$ cat src/rtl/jk_drive_seq.sv
// jk_drive_seq: steps an external JK flip-flop bank from its current value
// to a requested target. Each clock it changes one bit, starting with the
// lowest bit that differs. An internal shadow (q_mirror) tracks the bank.
// Build option: define JK_TOGGLE_EN to drive the changing bit with J=K=1
// (toggle). Without it, the bit gets set (J=1) or reset (K=1).

module jk_drive_lane (
  input  logic sel,
  input  logic t,
  output logic j,
  output logic k
);
  // Per-bit J/K encode for the one bit that is moving this cycle
  always_comb begin
`ifdef JK_TOGGLE_EN
    j = sel;
    k = sel;
`else
    j = sel & t;
    k = sel & ~t;
`endif
  end
endmodule

module jk_drive_seq #(
  parameter int W = 4
) (
  input  logic         Clk,
  input  logic         rst,
  input  logic         tgt_valid,
  output logic         tgt_ready,
  input  logic [W-1:0] tgt,
  input  logic         abort,
  output logic [W-1:0] J,
  output logic [W-1:0] K,
  output logic [W-1:0] q_mirror,
  output logic         busy,
  output logic         done
);
  typedef enum logic [1:0] {IDLE, STEP, DONE} state_t;

  state_t       state, state_nx;
  logic [W-1:0] s_q, t_q, s_nx, t_nx;
  logic [W-1:0] diff, pick, step_sel;

  // Isolate the lowest differing bit: x & -x keeps only the lowest set bit
  assign diff     = s_q ^ t_q;
  assign pick     = diff & (~diff + W'(1));
  assign step_sel = (state == STEP) ? pick : '0;
  assign q_mirror = s_q;

  // State, shadow and target registers
  always_ff @(posedge Clk or negedge rst) begin
    if (!rst) begin
      state <= IDLE;
      s_q   <= '0;
      t_q   <= '0;
    end else begin
      state <= state_nx;
      s_q   <= s_nx;
      t_q   <= t_nx;
    end
  end

  // Next-state and status decode. The status outputs depend on state only.
  always_comb begin
    state_nx  = state;
    s_nx      = s_q;
    t_nx      = t_q;
    busy      = 1'b0;
    done      = 1'b0;
    tgt_ready = 1'b0;
    case (state)
      IDLE: begin
        tgt_ready = 1'b1;
        if (tgt_valid) begin
          t_nx     = tgt;
          state_nx = (tgt != s_q) ? STEP : DONE;
        end
      end
      STEP: begin
        busy = 1'b1;
        s_nx = s_q ^ pick;
        // The step shown this cycle always commits, even when aborting
        if (abort)           state_nx = IDLE;
        else if (s_nx == t_q) state_nx = DONE;
      end
      DONE: begin
        done     = 1'b1;
        state_nx = IDLE;
      end
      default: state_nx = IDLE;
    endcase
  end

  for (genvar g = 0; g < W; g++) begin : g_lane
    jk_drive_lane u_lane (
      .sel (step_sel[g]),
      .t   (t_q[g]),
      .j   (J[g]),
      .k   (K[g])
    );
  end
endmodule
$ cat config.mk
export PLATFORM = asap7
export DESIGN_NAME = jk_drive_seq
export DESIGN_NICKNAME = d
export VERILOG_FILES = /design/src/rtl/jk_drive_seq.sv
export SDC_FILE = /design/constraint.sdc
export NUM_CORES = 1
export LEC_CHECK = 0
export BUFFER_PORTS_ARGS = -buffer_cell BUFx2_ASAP7_75t_R
export CAP_MARGIN = 15
export CORE_UTILIZATION = 46
export CORNER = TC
export CTS_CLUSTER_SIZE = 30
export DETAILED_ROUTE_END_ITERATION = 10
export PLACE_DENSITY = 0.76
export SYNTH_ARGS = -nofsm -noshare
export SYNTH_HDL_FRONTEND = slang
export SYNTH_SLANG_ARGS = --single-unit
$ cat constraint.sdc
# times in ps, capacitances in fF
create_clock -name Clk -period 200 [get_ports Clk]
set_clock_uncertainty 5 [all_clocks]
set_input_delay 20 -clock Clk [delete_from_list [all_inputs] [get_ports Clk]]
set_output_delay 20 -clock Clk [all_outputs]
set_load 2 [all_outputs]
Yosys cells after proc, flatten, opt, wreduce, memory -nomap -nowiden
Cells that the tools add are included.
Widths: inputs -> output; s select.
- add/sub/neg operators: 1
- equal/unequal tests: 6
- mux-type cells: 9
- bitwise operators: 16
- reductions and logical operators: 3
- operator list (kind ; number):
    $and 1x1->1 ; 8
    $mux 2 ; 4
    $xor 4x4->4 ; 2
    $add 4x1->4 const B ; 1
    $and 4x4->4 ; 1
    $eq 4x4->1 ; 1
    $mux 4 ; 1
    $ne 4x4->1 ; 1
    $not 1->1 ; 4
    $not 4->4 ; 1
    $pmux 2 s2 ; 1
    $reduce_and 2->1 ; 2
    $mux 1 ; 3
    $ne 3x2->1 const B ; 1
    $eq 2x1->1 const B ; 1
    $eq 2x2->1 const B ; 1
    $logic_not 2->1 ; 1
    $ne 2x2->1 const B ; 1
- bits in registers: 10
- output and inout bits: 15
- logic and storage cells: 38

Logic depth before layout (Yosys ltp)
Gate-level depths: netlist of the first run.
- depth after elaboration: 9
- gate-level depth with buffers: 5
- gate-level depth less buffers: 4

By module
A second synthesis of the first run with hierarchy kept.
- cell total of the unflattened synthesis: 83
- area total of the unflattened synthesis: 10.775 um2
- modules (own cells, without submodules) (module ; times used ; cells each ; area an instance (um2) ; seq. area each (um2)):
    jk_drive_seq ; 1 ; 71 ; 9.608 ; 3.791
    jk_drive_lane ; 4 ; 3 ; 0.292 ; 0.000

Worst setup path after synthesis of the first run
No wires, ideal clock.
- path type: register -> output
- start point: reg s_q[1], in the netlist q_mirror[1]
- end point: out K[3]
- data arrival time: 202.4 ps
- data required time: 175.0 ps
- path slack: -27.4 ps
- stages on the path, launching flop included: 5
- path buffers: 1
- path through: DFFASRHQNx1 XNOR2x1 AND5x1 AND3x1 BUFx2
- longest elaborated chain between the ends: 6
- RTL lines (what ; RTL line ; text):
    start, declared ; 43 ; logic [W-1:0] s_q, t_q, s_nx, t_nx;
    start signal, assigned ; 60 ; s_q <= s_nx;
    $xor 4x4->4 ; 47 ; assign diff = s_q ^ t_q;
    $not 4->4 ; 48 ; assign pick = diff & (~diff + W'(1));
    $add 4x1->4 ; 48 ;
    $and 4x4->4 ; 48 ;
    $mux 4 ; 49 ; assign step_sel = (state == STEP) ? pick : '0;
    $and 1x1->1 ; 20 ; k = sel & ~t;
    end, declared ; 35 ; output logic [W-1:0] K,
No other way between the ends.

Final worst setup path of the first run
- start point: reg t_q[1]
- end point: out K[2]
- longest elaborated chain between the ends: 6
- RTL lines (what ; RTL line ; text):
    start, declared ; 43 ;
    start signal, assigned ; 61 ; t_q <= t_nx;
    $xor 4x4->4 ; 47 ;
    $not 4->4 ; 48 ;
    $add 4x1->4 ; 48 ;
    $and 4x4->4 ; 48 ;
    $mux 4 ; 49 ;
    $and 1x1->1 ; 20 ;
No other way between the ends.

==> results.json, run 1 <==
{
  "highest-signal-layer": "M5",
  "grt_max_degree": 11,
  "ys_top_cells_by_count": "AND3x1, INVx1, DFFASRHQNx1, BUFx2, AND2x2",
  "wire_per_inst_um": 1.41,
  "gp_congestion": 0.542,
  "worstPathRequired_ps": 175,
  "fillers": 105,
  "crit_arrival_ps": 234,
  "dpl_cell_area_um2": 13.7,
  "h-tree-depth": 1,
  "yosys.area.top_type_share_pct": 37.6,
  "synth_cells": 79,
  "worst_slack_ps": -59.0,
  "hold_class": "in -> async",
  "fin_crit_sh_pct": 130,
  "first_pass_iters": 2,
  "cpPeakStageDelay_ps": 68,
  "peakVddDrop_v": 0.0161,
  "grt_overflow": 0,
  "area_growth_pct": 60.8,
  "fin_cells": 162,
  "final.setup.tns_ps": -527,
  "drive_gt1_share_pct": 61.7,
  "critPathLaunchType": "flop",
  "die_y_um": 6.68,
  "wl_m4_um": 18,
  "slew_headroom_pct": 85.4,
  "slew_viol_final": 0,
  "regArea_um2": 3.79,
  "die_x_um": 6.68,
  "cts_buffers": 3,
  "hold_violations": 0,
  "cap_violations": 0,
  "cp_cell_sequence": "XNOR2x1 -> AND4x2 -> AND3x1 -> BUFx3",
  "place_ws_ps": -22.2,
  "grt_use_total_pct": 6.75,
  "antenna_left": 0,
  "cts_root_buffer": "BUFx2",
  "crit_path_max_fanout": 4,
  "clock.fmax_mhz": 3860,
  "nNetsFinal": 138,
  "whs_ps": 2.15,
  "cp_top_family": "simple AND/OR/NAND/NOR gates",
  "core-area_um2": 21.3,
  "async_flop_share_pct": 100,
  "avgViaCountPerCell": 5.40,
  "status": "complete, but fails checks",
  "violations": "negative setup slack",
  "die-area_um2": 44.7,
  "yosysWarnings": 1,
  "clk_latency_ps": 40,
  "num_vias": 875,
  "io-pin-count": 23,
  "powerDensity_nw_per_um2": 38600,
  "final_area_um2": 16.2,
  "worst_setup_path_end_kind": "primary output",
  "dp.cells": 147,
  "worstMarginPinSlew_ps": 46.7,
  "crit_slowest_cell": "DFFASRHQNx1",
  "antenna_cells": 0,
  "netlist_area_um2": 10.1,
  "grt_pass1_wl_um": 362,
  "wirelength_um": 228,
  "cp-startpoint": "t_q[1]",
  "port_buffers": 22,
  "start_util_pct": 47.3,
  "final_core_util_pct": 76.1,
  "synth.avg_cell_area_um2": 0.128,
  "dpl.hpwl_um": 162,
  "leakage_nw": 14.3,
  "rsz0062_at_grt": "yes",
  "drc_errors": 0,
  "drt_iter0_drc": 3,
  "seq_area_frac_synth_pct": 37.6,
  "cts_sinks": 10,
  "path_buf_inv": 1,
  "grt_pass1_vias": 880,
  "period_needed_ps": 259,
  "yosys-top-cells-area": "DFFASRHQNx1, AND3x1, AND2x2, BUFx2, XOR2x2",
  "yosys.cell_types.count": 21,
  "ys_seq_elements": 10,
  "cts_tree": "done",
  "synth-main-ff-cell": "DFFASRHQNx1",
  "setup_viol": 16,
  "synth_top_cell_by_area": "DFFASRHQNx1",
  "clk_pin_slew_ps": 19,
  "rows": 17,
  "r2r-start": "t_q[1]",
  "criticalPathCategory": "reg -> out",
  "clock_path_buffers": 2,
  "wl_m2_um": 80,
  "multi_input_area_um2": 5.53,
  "total_power_uw": 626,
  "route.m3.wl_um": 114
}
## layout make-up
type	count	area share, %
clock buffers	3	1.35
inverters	11	4.31
multi-input cells	48	34.1
flip-flops and latches	10	23.4
well taps	34	6.11
tie cells	10	2.70
repair buffers	46	28.1
## cell usage in the layout, fill, tap and decap left out, drive strengths merged
| cell | n |
|---|---|
| AND2 | 8 |
| AND3 | 11 |
| AND4 | 2 |
| AND5 | 1 |
| AO21 | 4 |
| AO221 | 1 |
| BUF | 49 |
| DFFASRHQN | 10 |
| INV | 11 |
| MAJ | 1 |
| NAND2 | 3 |
| NOR2 | 1 |
| OA21 | 4 |
| OA211 | 1 |
| OAI21 | 1 |
| OR3 | 2 |
| TIEHI | 10 |
| XNOR2 | 4 |
| XOR2 | 4 |
## timing repair
item,in CTS,in global routing
hold endpoints to repair,10,0
setup buffers,8,4
endpoints found under the setup margin,23,20
pin swaps,9,2
hold buffers,2,0
resized for setup,39,6
## routing by layer
layer / vias up / GRT usage [%]
M1: 335 / -
M2: 474 / 12.6
M3: 48 / 13.2
M4: 18 / 3.30
M5: 0 / 4.18
M6: 0 / 0
M7: - / 0
## path summary, 6_finish.rpt
kind                                     to  slack, ps  cells past startpoint
worst max-delay path                   K[2]        -59                      4
worst min-delay path            q_mirror[3]          2                      3
worst max register to register     state[1]        -38                      5
worst min register to register  q_mirror[3]         92                      3
max in group asynchronous            t_q[0]        170                      3
min in group Clk                     t_q[3]         13                      3
## cells by family (layout without fill, tap and decap cells)
group,after synthesis,in the layout,share of synthesized area (%)
fa+ha+maj,1,1,1.30
compound gates,11,11,11.3
other cells,1,10,0.434
buf+inv,20,60,11.3
xor+xnor,8,8,13.2
flops,10,10,37.6
simple gates,28,28,25.0
## sequential cells by signal, indices dropped and copies added (netlist names)
| name | flops |
|---|---|
| t_q | 4 |
| q_mirror | 4 |
| state | 2 |
## worst register-to-register path, stage delays in order, from the launching register on
cell	delay, ps
DFFASRHQNx1	70
XNOR2x1	35
BUFx3	24
MAJx2	26
AO221x1	34
OA211x2	38
## power by group
part	leakage [nW]	internal [mW]	total, mW	switching, mW
clock	0.205	0.0154	0.0351	0.0197
combinational	12.4	0.272	0.462	0.190
sequential	1.74	0.102	0.129	0.0269
No activity file was read; power rests on OpenSTA's default activity.
==> run 2: changes to the inputs <==
Clock period 200 ps to 211 ps, I/O delays scaled along.
==> run 2 against run 1 <==
The flow still finishes with violations (negative setup slack); final area decreased by 0.36%; combinational power fell by 8.0%; critical path depth unchanged; critical path type unchanged; utilization fell by 0.27 points.
==> results.json, run 2 (synthesis gave the netlist of run 1 again) <==
{
  "cp-startpoint": "t_q[1]",
  "hold_class": "in -> async",
  "start_util_pct": 47.3,
  "cap_violations": 0,
  "final.setup.tns_ps": -411,
  "grt_use_total_pct": 6.62,
  "reg2reg_to": "state[1]",
  "crit_arrival_ps": 236,
  "endpoint": "K[2]",
  "drive_gt1_share_pct": 59.7,
  "clock.fmax_mhz": 3820,
  "powerDensity_nw_per_um2": 37100,
  "drt_iter0_drc": 18,
  "leakage_nw": 14.3,
  "core-area_um2": 21.3,
  "worst_slack_ps": -50.7,
  "antenna_cells": 0,
  "worst_setup_path_end_kind": "primary output",
  "peakVddDrop_v": 0.0132,
  "final_common_cell": "BUFx3",
  "io-pin-count": 23,
  "worstPathRequired_ps": 185,
  "drc_errors": 0,
  "worstMarginPinSlew_ps": 48.7,
  "antenna_left": 0,
  "cts_tree": "done",
  "grt_pass1_vias": 875,
  "setup_viol": 17,
  "critPathLaunchType": "flop",
  "cts_buffers": 3,
  "violations": "negative setup slack",
  "rsz0062_at_grt": "yes",
  "nNetsFinal": 138,
  "num_vias": 876,
  "area_growth_pct": 60.3,
  "layout_common_cells": "BUFx3, BUFx2, AND3x1, DFFASRHQNx1, TIEHIx1",
  "h-tree-depth": 1,
  "wl_m2_um": 78,
  "grt_overflow": 0,
  "fin_crit_sh_pct": 124,
  "die_y_um": 6.68,
  "status": "complete, but fails checks",
  "crit_path_max_fanout": 4,
  "dpl.hpwl_um": 164,
  "cts_root_buffer": "BUFx2",
  "fillers": 106,
  "clk_pin_slew_ps": 23,
  "cts_sinks": 10,
  "avgViaCountPerCell": 5.37,
  "die-area_um2": 44.7,
  "rows": 17,
  "wirelength_um": 231,
  "clk_latency_ps": 41,
  "period_needed_ps": 262,
  "wl_m4_um": 19,
  "grt_pass1_wl_um": 358,
  "criticalPathCategory": "reg -> out",
  "route.m3.wl_um": 120,
  "wire_per_inst_um": 1.42,
  "r2r_cells": 5,
  "clock_path_buffers": 2,
  "slew_headroom_pct": 84.8,
  "grt_max_degree": 11,
  "die_x_um": 6.68,
  "hold_violations": 0,
  "r2r_setup_slack_ps": -27,
  "gp_congestion": 0.528,
  "r2r-start": "q_mirror[1]",
  "port_buffers": 22,
  "final_core_util_pct": 75.9,
  "slew_viol_final": 0,
  "first_pass_iters": 3
}
[run 2: changes by cell type in the layout (fill, tap and decap cells not counted), sizes merged]
cell	previous run	this run
BUF	49	50
[run 2: repair_timing]
item | CTS | global route
endpoints found under the hold margin | 10 | 0
gates cloned | 0 | 0
setup buffers | 8 | 7
gates resized for setup | 22 | 15
hold buffers | 2 | 0
endpoints found under the setup margin | 10 | 16
pin swaps | 7 | 9
[run 2: power by group]
part           leakage [nW]  total (mW)  internal (mW)  switching (mW)
sequential             1.74       0.123         0.0964          0.0270
combinational          12.1       0.425          0.250           0.175
clock                 0.443      0.0516         0.0303          0.0213
[run 2: layer usage]
| layer | up-vias | global-route usage (%) | share of wire [%] |
|---|---|---|---|
| M7 | - | 0 | 0 |
| M6 | 0 | 0 | 0 |
| M5 | 0 | 2.89 | 5.6 |
| M4 | 19 | 2.92 | 8.2 |
| M3 | 52 | 14.5 | 52 |
| M2 | 470 | 11.8 | 34 |
| M1 | 335 | - | - |
[run 2: final cells by class]
cell class | instances | area [um^2] | area share [%]
inverters | 11 | 0.656 | 4.06
tie cells | 10 | 0.437 | 2.71
clock buffers | 4 | 0.394 | 2.43
multi-input cells | 48 | 5.53 | 34.2
repair buffers | 46 | 4.37 | 27.1
well taps | 34 | 0.991 | 6.13
flip-flops and latches | 10 | 3.79 | 23.4
[run 2: worst max-delay path: stages, from the launching register on]
cell and delay [ps]:
DFFASRHQNx1 68, XNOR2x1 34, AND4x2 46, AND3x1 27, BUFx3 19
[run 2: worst min path at each step]
stage               from     endpoint  slack, ps
floorplan            rst  q_mirror[0]         -5
global placement     rst       t_q[3]         19
detailed placement   rst       t_q[3]         20
CTS                  rst       t_q[3]          1
global route         rst       t_q[3]          1
finish               rst       t_q[3]        0.4
[run 2: through the flow]
| step | area, um^2 | hold slack, ps | worst slack [ps] | std cells | power (mW) |
|---|---|---|---|---|---|
| 2_1_floorplan | 10.7 | -5.06 | -9.89 | 88 | 0.351 |
| 5_1_grt | 16.2 | 1.01 | -56.7 | 163 | 0.618 |
| 3_5_place_dp | 13.4 | 19.6 | -12.9 | 144 | 0.433 |
| 4_1_cts | 15.2 | 1.08 | -51.5 | 158 | 0.543 |
| 6_report | 16.2 | 0.419 | -50.7 | 163 | 0.600 |
| 3_3_place_gp | 13.4 | 19.2 | -10.2 | 144 | 0.428 |
==> run 3: changes to the inputs <==
Settings changed: CORE_UTILIZATION 46 to 47, PLACE_DENSITY 0.76 to 0.82, SYNTH_HIERARCHICAL set to 1, SYNTH_MINIMUM_KEEP_SIZE set to 0.
==> run 3 against run 2 <==
The flow still finishes with violations (negative setup slack); non-clock buffer count decreased by 6; utilization increased by 0.42 points; register-to-register slack worse by 3 ps; critical path depth grew 1; clock power is 2% lower; synthesized cell count increased by 5.1%; largest power group unchanged; highest routed layer unchanged; sequential power about the same; sequential share of layout area is 0.66 points lower.
==> results.json, run 3 <==
{
  "cts_root_buffer": "BUFx2",
  "antenna_left": 0,
  "yosys.cell_types.count": 21,
  "fin_cells": 169,
  "drive_gt1_share_pct": 65.9,
  "wire_per_inst_um": 1.44,
  "criticalPathCategory": "reg -> out",
  "hold_class": "in -> reg",
  "yosys-top-cells-area": "DFFASRHQNx1, AND2x2, XNOR2x2, XOR2x2, AND2x4",
  "port_buffers": 22,
  "yosys.area.top_type_share_pct": 35.2,
  "grt_pass1_vias": 878,
  "worstPathRequired_ps": 185,
  "slew_viol_final": 0,
  "clock.fmax_mhz": 3590,
  "netlist_area_um2": 10.8,
  "drc_errors": 0,
  "nNetsFinal": 144,
  "worst_slack_ps": -67.2,
  "total_power_uw": 619,
  "start_util_pct": 49.4,
  "ys_top_cells_by_count": "AND2x2, INVx1, DFFASRHQNx1, XNOR2x2",
  "synth_top_cell_by_area": "DFFASRHQNx1",
  "grt_overflow": 0,
  "final_common_cell": "BUFx2",
  "dpl.hpwl_um": 181,
  "num_vias": 895,
  "r2r-start": "q_mirror[1]",
  "fin_crit_sh_pct": 132,
  "clock_path_buffers": 2,
  "area_growth_pct": 54.4,
  "powerDensity_nw_per_um2": 37200,
  "die-area_um2": 46.1,
  "cts_buffers": 3,
  "yosysMostFrequentCell": "AND2x2",
  "seq_area_frac_synth_pct": 35.2,
  "grt_use_total_pct": 6.95,
  "final_core_util_pct": 76.3,
  "yosysWarnings": 36,
  "clk_latency_ps": 40,
  "place_ws_ps": -20.2,
  "clk_pin_slew_ps": 21,
  "r2r_setup_slack_ps": -30,
  "cp-startpoint": "q_mirror[1]",
  "synth-main-ff-cell": "DFFASRHQNx1",
  "wirelength_um": 244,
  "grt_max_degree": 11,
  "final.setup.tns_ps": -563,
  "peakVddDrop_v": 0.0134,
  "avgViaCountPerCell": 5.30,
  "hold_violations": 0,
  "antenna_cells": 0,
  "rsz0062_at_grt": "yes",
  "status": "complete, but fails checks",
  "die_y_um": 6.79,
  "violations": "negative setup slack",
  "cap_violations": 0,
  "core-area_um2": 21.8,
  "ys_seq_elements": 10,
  "cts_sinks": 10,
  "grt_pass1_wl_um": 384,
  "worstMarginPinSlew_ps": 54.3,
  "first_pass_iters": 3,
  "drt_iter0_drc": 4,
  "dp.cells": 157,
  "layout_common_cells": "BUFx2, BUFx3, AND2x2",
  "critPathLaunchType": "flop",
  "gp_congestion": 0.505,
  "setup_viol": 14,
  "worst_setup_path_end_kind": "primary output",
  "slew_headroom_pct": 83.0,
  "cts_tree": "done",
  "rows": 17,
  "async_flop_share_pct": 100,
  "h-tree-depth": 1,
  "min_from": "abort",
  "period_needed_ps": 278,
  "crit_arrival_ps": 252,
  "synth.avg_cell_area_um2": 0.130,
  "die_x_um": 6.79,
  "io-pin-count": 23,
  "synth_cells": 83,
  "leakage_nw": 15.8,
  "crit_path_max_fanout": 3
}
-- run 3: layout make-up --
| type | count | area (um^2) |
|---|---|---|
| fill | 103 | 5.18 |
| multi-input combinational | 56 | 6.39 |
| tap | 34 | 0.991 |
| sequential | 10 | 3.79 |
| tie | 10 | 0.437 |
| inverter | 15 | 0.758 |
| clock buffer | 4 | 0.394 |
| timing repair buffer | 40 | 3.88 |
-- run 3: kinds of logic (layout without fill, tap and decap cells) --
group                    after synthesis  after routing  share of synthesized area [%]
AO/OA/AOI/OAI                         12             12                           11.0
XOR/XNOR                              11             11                           16.4
adder cells (fa/ha/maj)                1              1                           1.22
buffers and inverters                 16             59                           7.31
flip-flops                            10             10                           35.2
other                                  1             10                          0.406
AND/OR/NAND/NOR                       32             32                           28.6
-- run 3: final timing paths --
kind | depth (start not counted) | end
max reg2reg | 6 | state[1]
min in group asynchronous | 3 | state[1]
min | 3 | state[1]
max | 5 | J[3]
max in group asynchronous | 3 | t_q[0]
min reg2reg | 2 | q_mirror[2]
-- run 3: through the flow --
| step | hold slack [ps] | cell area [um^2] |
|---|---|---|
| after floorplan | -5.06 | 11.2 |
| after global placement | 19.1 | 14.6 |
| after detailed placement | 19.1 | 14.6 |
| after CTS | 1.95 | 16.0 |
| after global routing | 2.39 | 16.6 |
| final | 1.86 | 16.6 |
-- run 3: worst max-delay path, stage by stage (launching register included) --
cell and delay (ps):
DFFASRHQNx1 66, XNOR2x2 34, AND4x2 39, AND3x1 32, AND2x2 24, BUFx6f 17
-- run 3: timing repair --
| item | 4_1_cts | 5_1_grt |
|---|---|---|
| setup endpoints to repair | 13 | 16 |
| hold buffers | 2 | 0 |
| resized for setup | 22 | 9 |
| pin swaps | 8 | 4 |
| endpoints found under the hold margin | 10 | 0 |
| setup buffers | 3 | 5 |
-- run 3: routing by layer --
metal / part of all wire (%) / track usage, % / vias up / wire length, um
M3: 49 / 14.0 / 58 / 119
M7: 0 / 0 / - / 0
M1: - / - / 351 / -
M2: 35 / 13.9 / 471 / 86
M4: 9.8 / 2.98 / 15 / 24
M6: 0 / 0 / 0 / 0
M5: 5.3 / 3.15 / 0 / 13
-- run 3: report_power, final --
part           switching (mW)  leakage [nW]  internal [mW]
clock                  0.0203         0.443         0.0303
combinational           0.182          13.6          0.262
sequential             0.0275          1.74         0.0964
